[config.mk]
export PLATFORM = asap7
export DESIGN_NAME = unidade_controle_ir
export DESIGN_NICKNAME = d
export VERILOG_FILES = /design/src/rtl/unidade_controle_ir.sv
export SDC_FILE = /design/constraint.sdc
export NUM_CORES = 1
export LEC_CHECK = 0
export BUFFER_PORTS_ARGS = -buffer_cell BUFx2_ASAP7_75t_R
export CORE_MARGIN = 1
export CORE_UTILIZATION = 43
export CORNER = BC
export CTS_BUF_LIST = BUFx8_ASAP7_75t_R
export DETAILED_ROUTE_END_ITERATION = 8
export GPL_ROUTABILITY_DRIVEN = 0
export HOLD_SLACK_MARGIN = 15.0
export MAX_ROUTING_LAYER = M5
export PLACE_DENSITY_LB_ADDON = 0.1
export SLEW_MARGIN = 30
export SYNTH_ARGS = -nofsm -noshare
export SYNTH_HDL_FRONTEND = slang
export SYNTH_SLANG_ARGS = --single-unit
[constraint.sdc]
# times in ps, capacitances in fF
create_clock -name Clock -period 160 [get_ports Clock]
set_input_delay 16 -clock Clock [delete_from_list [all_inputs] [get_ports Clock]]
set_output_delay 16 -clock Clock [all_outputs]
set_load 1 [all_outputs]
[src/rtl/unidade_controle_ir.sv]
// Control FSM for the 9-bit multi-cycle processor: fetches into IR in T0, then
// decodes IIIXXXYYY and sequences bus select, register enables and ALU over T1-T3.
module unidade_controle_ir (
  input  logic       Clock,
  input  logic       Resetn,
  input  logic       Run,
  input  logic [8:0] IR,
  input  logic       Gnz,
  output logic       IRin,
  output logic [7:0] Rout,
  output logic       Gout,
  output logic       DINout,
  output logic [7:0] Rin,
  output logic       Ain,
  output logic       Gin,
  output logic [1:0] AluOp,
  output logic       Done,
  output logic [1:0] Tstep
);

  typedef enum logic [1:0] {
    T0 = 2'd0,
    T1 = 2'd1,
    T2 = 2'd2,
    T3 = 2'd3
  } state_t;

  localparam logic [2:0] OP_MV   = 3'b000;
  localparam logic [2:0] OP_MVI  = 3'b001;
  localparam logic [2:0] OP_ADD  = 3'b010;
  localparam logic [2:0] OP_SUB  = 3'b011;
  localparam logic [2:0] OP_AND  = 3'b100;
  localparam logic [2:0] OP_MVNZ = 3'b110;

  state_t     r_state;
  state_t     w_next;
  logic [2:0] w_op;
  logic [7:0] w_x_dec;
  logic [7:0] w_y_dec;
  logic       w_is_alu;
  logic [1:0] w_alu_fn;

  assign w_op     = IR[8:6];
  assign w_x_dec  = 8'b0000_0001 << IR[5:3];
  assign w_y_dec  = 8'b0000_0001 << IR[2:0];
  assign w_is_alu = (w_op == OP_ADD) || (w_op == OP_SUB) || (w_op == OP_AND);

  always_comb begin
    w_alu_fn = 2'b00;
    case (w_op)
      OP_SUB:  w_alu_fn = 2'b01;
      OP_AND:  w_alu_fn = 2'b10;
      default: w_alu_fn = 2'b00;
    endcase
  end

  always_ff @(posedge Clock or posedge Resetn) begin
    if (Resetn) r_state <= T0;
    else        r_state <= w_next;
  end

  always_comb begin
    w_next = r_state;
    IRin   = 1'b0;
    Rout   = 8'h00;
    Gout   = 1'b0;
    DINout = 1'b0;
    Rin    = 8'h00;
    Ain    = 1'b0;
    Gin    = 1'b0;
    AluOp  = 2'b00;
    Done   = 1'b0;
    Tstep  = r_state;
    case (r_state)
      T0: begin
        IRin   = Run;
        w_next = Run ? T1 : T0;
      end
      T1: begin
        w_next = T0;
        case (w_op)
          OP_MV: begin
            Rout = w_y_dec;
            Rin  = w_x_dec;
            Done = 1'b1;
          end
          OP_MVI: begin
            DINout = 1'b1;
            Rin    = w_x_dec;
            Done   = 1'b1;
          end
          OP_ADD, OP_SUB, OP_AND: begin
            Rout   = w_x_dec;
            Ain    = 1'b1;
            w_next = T2;
          end
          OP_MVNZ: begin
            if (Gnz) begin
              Rout = w_y_dec;
              Rin  = w_x_dec;
            end
            Done = 1'b1;
          end
          default: Done = 1'b1;
        endcase
      end
      T2: begin
        w_next = T3;
        if (w_is_alu) begin
          Rout  = w_y_dec;
          Gin   = 1'b1;
          AluOp = w_alu_fn;
        end
      end
      T3: begin
        w_next = T0;
        if (w_is_alu) begin
          Gout = 1'b1;
          Rin  = w_x_dec;
        end
        Done = 1'b1;
      end
      default: w_next = T0;
    endcase
    // Reset forces every output low, including IRin which would otherwise follow Run in T0.
    if (Resetn) begin
      IRin   = 1'b0;
      Rout   = 8'h00;
      Gout   = 1'b0;
      DINout = 1'b0;
      Rin    = 8'h00;
      Ain    = 1'b0;
      Gin    = 1'b0;
      AluOp  = 2'b00;
      Done   = 1'b0;
      Tstep  = 2'd0;
    end
  end

endmodule

==> results of run 1 <==
==> worst reg2reg max path, stage delays in order (launching register included) <==
cell and delay, ps:
DFFASRHQNx1 52, BUFx3 23, INVx3 7, BUFx3 13, AND3x1 17, AO21x1 12
==> where the power goes <==
group,internal [mW],switching [mW]
Clock,0.0841,0.0129
Sequential,0.0305,0.0130
Combinational,0.119,0.0994
==> cells in the final DEF, fill, tap and decap left out, drive strengths merged <==
cell / count
AND2: 6
AND3: 12
AND4: 6
AND5: 1
AO21: 3
AO32: 8
AOI211: 1
BUF: 61
DFFASRHQN: 2
INV: 11
NAND2: 1
NOR2: 9
OA21: 1
OA211: 1
OAI21: 1
OR3: 3
TIEHI: 2
==> routing by layer <==
layer	vias up	wire [um]	global-route usage	share of wire
M1	374	-	-	-
M5	0	7	0.02331	0.031
M4	16	23	0.02745	0.10
M3	75	114	0.1581	0.50
M7	-	0	-	0
M6	0	0	-	0
M2	474	81	0.1566	0.36
==> cell families after synthesis <==
group,count (synthesis),share of synthesized area
compound gates,15,0.2438
buf+inv,14,0.1146
flops,2,0.1083
other cells,1,0.006250
simple gates,38,0.5271
==> worst paths after layout <==
kind,startpoint,end,slack (ps),depth (start not counted)
max,r_state[1]$_DFF_PP0_,Rin[1],-45,6
min,Run,r_state[0]$_DFF_PP0_,15,3
max reg2reg,r_state[0]$_DFF_PP0_,r_state[1]$_DFF_PP0_,23,5
min reg2reg,r_state[1]$_DFF_PP0_,r_state[1]$_DFF_PP0_,72,3
max in group asynchronous,Resetn,r_state[1]$_DFF_PP0_,127,4
min in group asynchronous,Resetn,r_state[0]$_DFF_PP0_,17,4
==> cell type report <==
type | count | area share
inverters | 11 | 0.04222
clock buffers | 3 | 0.04000
repair buffers | 58 | 0.3744
well taps | 28 | 0.06222
flip-flops and latches | 2 | 0.05778
tie cells | 2 | 0.006667
multi-input cells | 53 | 0.4167
==> per-stage QoR <==
step / TNS (ps) / total power [mW] / hold slack (ps) / worst slack [ps]
2_1_floorplan: 0 / 0.1512 / 7.297 / 1.538
3_3_place_gp: -154.4 / 0.2191 / 33.61 / -13.38
3_5_place_dp: -179.5 / 0.2204 / 33.38 / -15.71
4_1_cts: -713.8 / 0.3367 / 15.03 / -42.22
5_1_grt: -828.2 / 0.3699 / 15.61 / -49.16
6_report: -753.9 / 0.3592 / 15.19 / -45.00
==> repair_timing <==
action	4_1_cts	5_1_grt
endpoints found under the hold margin	1	0
setup buffers	4	3
hold buffers	1	0
endpoints found under the setup margin	22	22
resized for setup	19	11
pin swaps	7	4
==> results.yml, run 1 <==
timing:
  rsz0062_at_grt: "yes"
  fin_ws_ps: -45.00
  slew_headroom: 0.8827
  fin_crit_ps: 205.0
  finalClockSkew_ps: 0.2292
  worst_pin_slew_ps: 37.55
  slew_violations: 0
  post-route-period-util: 1.281
  setup_viol: 21
  hold_violations: 0
  fmax_mhz: 4878
detailed_routing:
  vias: 939
  drtIter0Drc: 12
  antenna_left: 0
  drt_wl_total_um: 226
  drc: 0
  avgRoutedWirePerCell_um: 1.439
  first_pass_iters: 2
  viasPerCell: 5.981
placed_design:
  numPortBuffers: 38
  dp_cells: 149
  post_dp_cell_area_um2: 11.63
  dp_hpwl_um: 169.7
cts:
  h-tree-depth: 1
  tritoncts: "built"
  numCtsBuffers: 3
  path_clk_slew_ps: 6
  insertion_delay_ps: 30
  cts-root-buf: "BUFx8"
  clock-sinks: 2
  cts.path.max_buffers: 2
grt:
  grt_max_degree: 9
  grt_overflow: 0
  grt_pass1_wl_um: 353
  grt_pass1_vias: 874
  grt_use_total: 0.09832
setup_path:
  arrival_ps: 189
  critPathMaxFanout: 8
  cpPeakStageDelay_ps: 49
  crit_buf_inv: 3
  worstPathCellList: "BUFx3 -> INVx3 -> OR3x1 -> OA211x2 -> AND3x2 -> BUFx3"
  critical_path.startpoint_type: "flip-flop"
  crit_family: "flip-flops"
  cpMaxStageDelayCell: "DFFASRHQNx1"
  cp-end-kind: "output pin"
  crit_top_cell: "BUFx3"
  path_class: "flip-flop to output pin"
  worst_ep_required_time_ps: 144
finish:
  n_antenna_cell: 0
  instances_no_fill: 157
  drive_gt1_frac: 0.6744
  reg_top3: "r_state x2"
  finalInstanceArea_um2: 13.12
  fill_cells: 74
  regArea_um2: 0.7582
  post-route-util: 0.8687
  largest_reg_flops: 2
  multi_input_area_um2: 5.468
  regMostFlops: "r_state"
  layout.nets: 144
  area_delta_synth_final_pct: 87.51
power:
  ir_drop_mv: 7.754
  leakage_nw: 9.420
  powerDensity_nw_per_um2: 27380
synth:
  ys_types: 24
  synth_common_cells: "INVx1 (10), AND3x2 (8), AO32x1 (8), NOR2x1 (8), AND2x2 (6)"
  synthArstFlopShare: 1.000
  synth_top_area_frac: 0.1333
  yosysMostFrequentCell: "INVx1"
  postSynthCellCount: 70
  ys_seq_elements: 2
  synth_area_um2: 6.998
  synthTopCellsByArea: "AO32x1 (13%), AND3x2 (12%), DFFASRHQNx1 (11%)"
  synth_ff_type: "DFFASRHQNx1"
  synth_top_cell_by_area: "AO32x1"
  yosysWarnings: 1
  syn_avg_cell_area_um2: 0.09997
  ys_seq_area_frac: 0.1083
floorplanning:
  core_um2: 15.10
  fp.dieW_um: 6.034
  rows: 14
  initial_core_util: 0.4633
  pin_count: 39
  die_h_um: 6.034
  die-area_um2: 36.41
outcome:
  violations: "negative setup slack"
  status: "finished with violations"
run:
  maxCapViolations: 0
hold_path:
  hold_class: "input port to flip-flop"
(Power assumes the default switching activity.)
==> inputs of run 2 (changes only) <==
Settings changed: CTS_BUF_LIST BUFx8_ASAP7_75t_R to BUFx4_ASAP7_75t_R, GPL_TIMING_DRIVEN set to 0, SLEW_MARGIN 30 to 20.
==> run 2 against run 1 <==
Effect of this change:
- the flow still finishes with violations (negative setup slack)
- clock skew up 0.073 ps
- final area is 10% lower
- critical path depth is the same
- non-clock buffer count fell by 9
- die area unchanged
- first-iteration DRC count rose by 58%
- total power fell by 26%
- critical endpoint is now Rout[1]
- largest cell class unchanged
- highest routed layer unchanged
==> results.yml, run 2 (synthesized netlist as in run 1, its figures left out) <==
run:
  maxCapViolations: 0
placed_design:
  numPortBuffers: 38
  dp_cells: 137
  dp_slack_ps: -17.67
  dp_hpwl_um: 157.5
  post_dp_cell_area_um2: 10.63
cts:
  tritoncts: "built"
  clock-sinks: 2
  h-tree-depth: 1
  insertion_delay_ps: 32
  cts.path.max_buffers: 2
  cts-root-buf: "BUFx4"
  path_clk_slew_ps: 7
  numCtsBuffers: 3
floorplanning:
  die-area_um2: 36.41
  core_um2: 15.10
  rows: 14
  initial_core_util: 0.4633
  die_h_um: 6.034
  fp.dieW_um: 6.034
  pin_count: 39
timing:
  fin_crit_ps: 203.9
  slew_violations: 0
  finalClockSkew_ps: 0.3023
  fin_setup_tns_ps: -693.9
  fin_ws_ps: -43.94
  whs_ps: 17.73
  setup_viol: 21
  rsz0062_at_grt: "yes"
  worst_pin_slew_ps: 48.84
  fmax_mhz: 4903
  slew_headroom: 0.8474
  hold_violations: 0
  post-route-period-util: 1.275
finish:
  final_common_cell: "BUFx2"
  finalInstanceArea_um2: 11.75
  reg_top3: "r_state x2"
  fill_cells: 109
  layout.nets: 135
  instances_no_fill: 148
  mostFrequentLayoutCells: "BUFx2 (32), BUFx3 (16), INVx1 (10)"
  multi_input_area_um2: 5.409
  area_delta_synth_final_pct: 67.93
  post-route-util: 0.7780
  regMostFlops: "r_state"
  n_antenna_cell: 0
  regArea_um2: 0.7582
  largest_reg_flops: 2
  drive_gt1_frac: 0.6333
setup_path:
  arrival_ps: 188
  path_class: "flip-flop to output pin"
  rr_startpoint: "r_state[1]$_DFF_PP0_"
  critPathMaxFanout: 8
  cp-end-kind: "output pin"
  worst_ep_required_time_ps: 144
  critical_path.startpoint_type: "flip-flop"
  startpoint: "r_state[1]$_DFF_PP0_"
power:
  powerDensity_nw_per_um2: 22600
  pwr-share-seq: 0.143
  leakage_nw: 7.793
  power_switching_mw: 0.1052
  clkPwrFrac: 0.203
  p_comb_frac: 0.654
  p_total_mw: 0.2656
  ir_drop_mv: 6.921
  sw_frac_of_total: 0.3961
  internal_power_mw: 0.1604
grt:
  grt_pass1_vias: 851
  grt_use_total: 0.08744
  grt_overflow: 0
  grt_max_degree: 11
  grt_pass1_wl_um: 322
outcome:
  status: "finished with violations"
  violations: "negative setup slack"
detailed_routing:
  vias: 865
  antenna_left: 0
  first_pass_iters: 2
  drtIter0Drc: 19
  viasPerCell: 5.845
  drc: 0
  drt_wl_total_um: 196
  avgRoutedWirePerCell_um: 1.324
hold_path:
  hold_class: "input port to async pin"
-- run 2: cell count changes in the layout (fill, tap and decap cells not counted), sizes merged --
cell  previous run  this run
BUF             61        52
-- run 2: area by class of cell --
| cell class | instances | share of cell area |
|---|---|---|
| well taps | 28 | 0.06948 |
| multi-input cells | 53 | 0.4603 |
| plain buffers | 3 | 0.02605 |
| repair buffers | 46 | 0.3040 |
| tie cells | 2 | 0.007444 |
| inverters | 11 | 0.04218 |
| flip-flops and latches | 2 | 0.06452 |
| clock buffers | 3 | 0.02605 |
-- run 2: timing repair --
item,4_1_cts,5_1_grt
setup buffers,3,3
hold buffers,4,0
endpoints found under the setup margin,21,24
endpoints found under the hold margin,3,0
pin swaps,5,3
gates resized for setup,11,1
-- run 2: path summary, 6_finish.rpt --
kind	to	slack, ps	cells after the start
max in group asynchronous	r_state[0]$_DFF_PP0_	125	4
worst min register to register	r_state[0]$_DFF_PP0_	57	2
worst min-delay path	r_state[1]$_DFF_PP0_	18	4
min in group Clock	r_state[0]$_DFF_PP0_	25	4
worst max-delay path	Rout[1]	-44	6
worst max register to register	r_state[1]$_DFF_PP0_	36	3
-- run 2: power by group through the flow --
stage / registers (mW) / logic (mW) / clock network, mW
floorplan: 0.0377 / 0.113 / 0
global placement: 0.0383 / 0.151 / 0
detailed placement: 0.0383 / 0.152 / 0
CTS: 0.0382 / 0.168 / 0.0538
global route: 0.0386 / 0.182 / 0.0561
finish: 0.0380 / 0.174 / 0.0538
-- run 2: worst max-delay path, stage by stage (launching register included) --
cell         delay, ps
DFFASRHQNx1         49
NOR2x2              13
NAND2x1             12
INVx1                9
AO32x2              33
AO32x1              25
BUFx3               14
-- run 2: metal layers --
layer / wire length, um / share of wire / track usage
M2: 68 / 0.35 / 0.1362
M3: 87 / 0.44 / 0.1271
M4: 28 / 0.14 / 0.03222
M5: 10 / 0.051 / 0.03436
M6: 0 / 0 / -
M7: 0 / 0 / -
==> inputs of run 3 (changes only) <==
Settings changed: ABC_AREA set to 1, CORE_UTILIZATION 43 to 50.
==> run 3 against run 2 <==
Effect of this change:
- the run still ends with negative setup slack unresolved
- sequential share of layout area fell by 2.1 points
- setup slack improved by 8.7 ps
- via count rose by 38%
- register-to-register slack got worse by 14 ps
- wire length rose by 45%
- sequential power fell by 7.4%
- clock power rose by 1%
- utilization rose by 2.8 points
- clock-buffer cell count did not move
- area after synthesis rose by 66%
- critical path type unchanged
- critical endpoint is now Rin[1]
- largest power group unchanged
==> results.yml, run 3 <==
outcome:
  status: "finished with violations"
  violations: "negative setup slack"
timing:
  setup_viol: 22
  hold_violations: 0
  post-route-period-util: 1.220
  rsz0062_at_grt: "yes"
  worst_pin_slew_ps: 65.19
  slew_headroom: 0.7963
  fin_ws_ps: -35.23
  fmax_mhz: 5122
  whs_ps: 18.46
  fin_setup_tns_ps: -608.8
  fin_crit_ps: 195.2
  slew_violations: 0
  finalClockSkew_ps: 0.3498
finish:
  area_delta_synth_final_pct: 51.32
  regMostFlops: "r_state"
  mostFrequentLayoutCells: "BUFx2 (24), BUFx3 (24), INVx1 (17)"
  n_antenna_cell: 0
  fill_cells: 133
  drive_gt1_frac: 0.4643
  layout.nets: 183
  largest_reg_flops: 2
  reg_top3: "r_state x2"
floorplanning:
  die_h_um: 6.820
  rows: 17
  fp.dieW_um: 6.820
  pin_count: 39
  die-area_um2: 46.51
  core_um2: 21.81
  initial_core_util: 0.5327
detailed_routing:
  vias: 1197
  drc: 0
  first_pass_iters: 2
  viasPerCell: 5.926
  antenna_left: 0
  drtIter0Drc: 8
  avgRoutedWirePerCell_um: 1.406
  drt_wl_total_um: 284
setup_path:
  critical_path.startpoint_type: "flip-flop"
  rr_startpoint: "r_state[0]$_DFF_PP0_"
  worst_ep_required_time_ps: 144
  cp-end-kind: "output pin"
  critPathMaxFanout: 4
  startpoint: "r_state[1]$_DFF_PP0_"
  path_class: "flip-flop to output pin"
  arrival_ps: 179
cts:
  cts-root-buf: "BUFx4"
  numCtsBuffers: 3
  tritoncts: "built"
  clock-sinks: 2
  path_clk_slew_ps: 7
  cts.path.max_buffers: 2
  insertion_delay_ps: 32
  h-tree-depth: 1
power:
  clkPwrFrac: 0.154
  p_comb_frac: 0.747
  p_total_mw: 0.3545
  pwr-share-seq: 0.099
  internal_power_mw: 0.1904
  ir_drop_mv: 9.271
  power_switching_mw: 0.1641
  sw_frac_of_total: 0.4628
  leakage_nw: 11.43
  powerDensity_nw_per_um2: 20160
synth:
  ys_seq_elements: 2
  synth_ff_type: "DFFASRHQNx1"
  yosysWarnings: 1
  syn_avg_cell_area_um2: 0.1002
  ys_seq_area_frac: 0.06524
  ys_types: 24
  postSynthCellCount: 116
  synthTopCellsByArea: "NAND2x1 (14%), AOI21x1 (13%), OAI21x1 (10%)"
  synth_area_um2: 11.62
  synth_top_cell_by_area: "NAND2x1"
  synth_top_area_frac: 0.1430
  synthArstFlopShare: 1.000
  synth_common_cells: "INVx1 (19), NAND2x1 (19), AOI21x1 (13)"
run:
  maxCapViolations: 0
placed_design:
  numPortBuffers: 36
  dp_slack_ps: -23.83
  dp_hpwl_um: 220.6
grt:
  grt_pass1_vias: 1128
  grt_pass1_wl_um: 463
  grt_max_degree: 12
  grt_overflow: 0
  grt_use_total: 0.1034
hold_path:
  hold_class: "input port to async pin"
-- run 3: changes by cell type after synthesis, sizes merged, moves of 2 or more --
cell	delta
AOI21	+13
AND2	-4
BUF	+2
OAI21	+9
AO32	-8
OR3	-3
NAND3	+4
OR4	+2
NOR3	+4
NAND2	+20
AND3	-6
AND4	+2
INV	+10
-- run 3: repair_timing --
action / 4_1_cts / 5_1_grt
gates resized for setup: 26 / 3
endpoints found under the hold margin: 1 / 0
pin swaps: 6 / 2
setup endpoints to repair: 23 / 23
setup buffers: 6 / 3
hold buffers: 2 / 0
cloned: 1 / 0
-- run 3: power by group through the flow --
stage / sequential (mW) / combinational [mW] / clock [mW]
2_1_floorplan: 0.0398 / 0.137 / 0
3_3_place_gp: 0.0404 / 0.175 / 0
3_5_place_dp: 0.0407 / 0.176 / 0
4_1_cts: 0.0350 / 0.248 / 0.0551
5_1_grt: 0.0357 / 0.274 / 0.0559
6_report: 0.0352 / 0.265 / 0.0546
-- run 3: per-stage QoR --
step | utilization | instances | area [um^2]
5_1_grt | 0.8062 | 202 | 17.58
4_1_cts | 0.7921 | 199 | 17.28
2_1_floorplan | - | 117 | 11.68
3_5_place_dp | 0.7012 | 187 | 15.29
3_3_place_gp | 0.7012 | 187 | 15.29
6_report | 0.8062 | 202 | 17.58
-- run 3: logic make-up (layout without fill, tap and decap cells) --
kind of cell,Yosys count,count (layout),synth area share
other cells,1,2,0.003764
compound gates,27,27,0.2635
xor+xnor,1,1,0.01380
buf+inv,26,77,0.1192
simple gates,59,59,0.5345
flops,2,2,0.06524
-- run 3: worst max-delay path, stage by stage (launching register included) --
cell and delay (ps):
DFFASRHQNx1 44, BUFx3 21, OR2x2 18, AO21x1 20, BUFx3 19, AOI21x1 9
BUFx3 15
-- run 3: cell type report --
class                      instances  area (um^2)  share of cell area
multi-input combinational         87        9.914              0.5638
timing repair buffer              48        3.995              0.2272
tap                               34       0.9914             0.05638
inverter                          21       0.9769             0.05556
sequential                         2       0.7582             0.04312
buffer                             5       0.5540             0.03151
clock buffer                       3       0.3062             0.01741
tie                                2      0.08748            0.004975
-- run 3: worst paths after layout --
| check | cells past startpoint | slack (ps) | endpoint |
|---|---|---|---|
| max in group asynchronous | 3 | 125 | r_state[0]$_DFF_PP0_ |
| min in group Clock | 4 | 24 | r_state[0]$_DFF_PP0_ |
| min reg2reg | 2 | 61 | r_state[1]$_DFF_PP0_ |
| max reg2reg | 6 | 23 | r_state[1]$_DFF_PP0_ |
| min | 3 | 18 | r_state[1]$_DFF_PP0_ |
| max | 6 | -35 | Rin[1] |
-- run 3: per-layer routing --
metal  vias up  track usage  wire length [um]
M2         614       0.1665                98
M4          32      0.01811                20
M7           -            -                 0
M3          65       0.1636               141
M5           0      0.03805                23
M6           0            -                 0
M1         486            -                 -
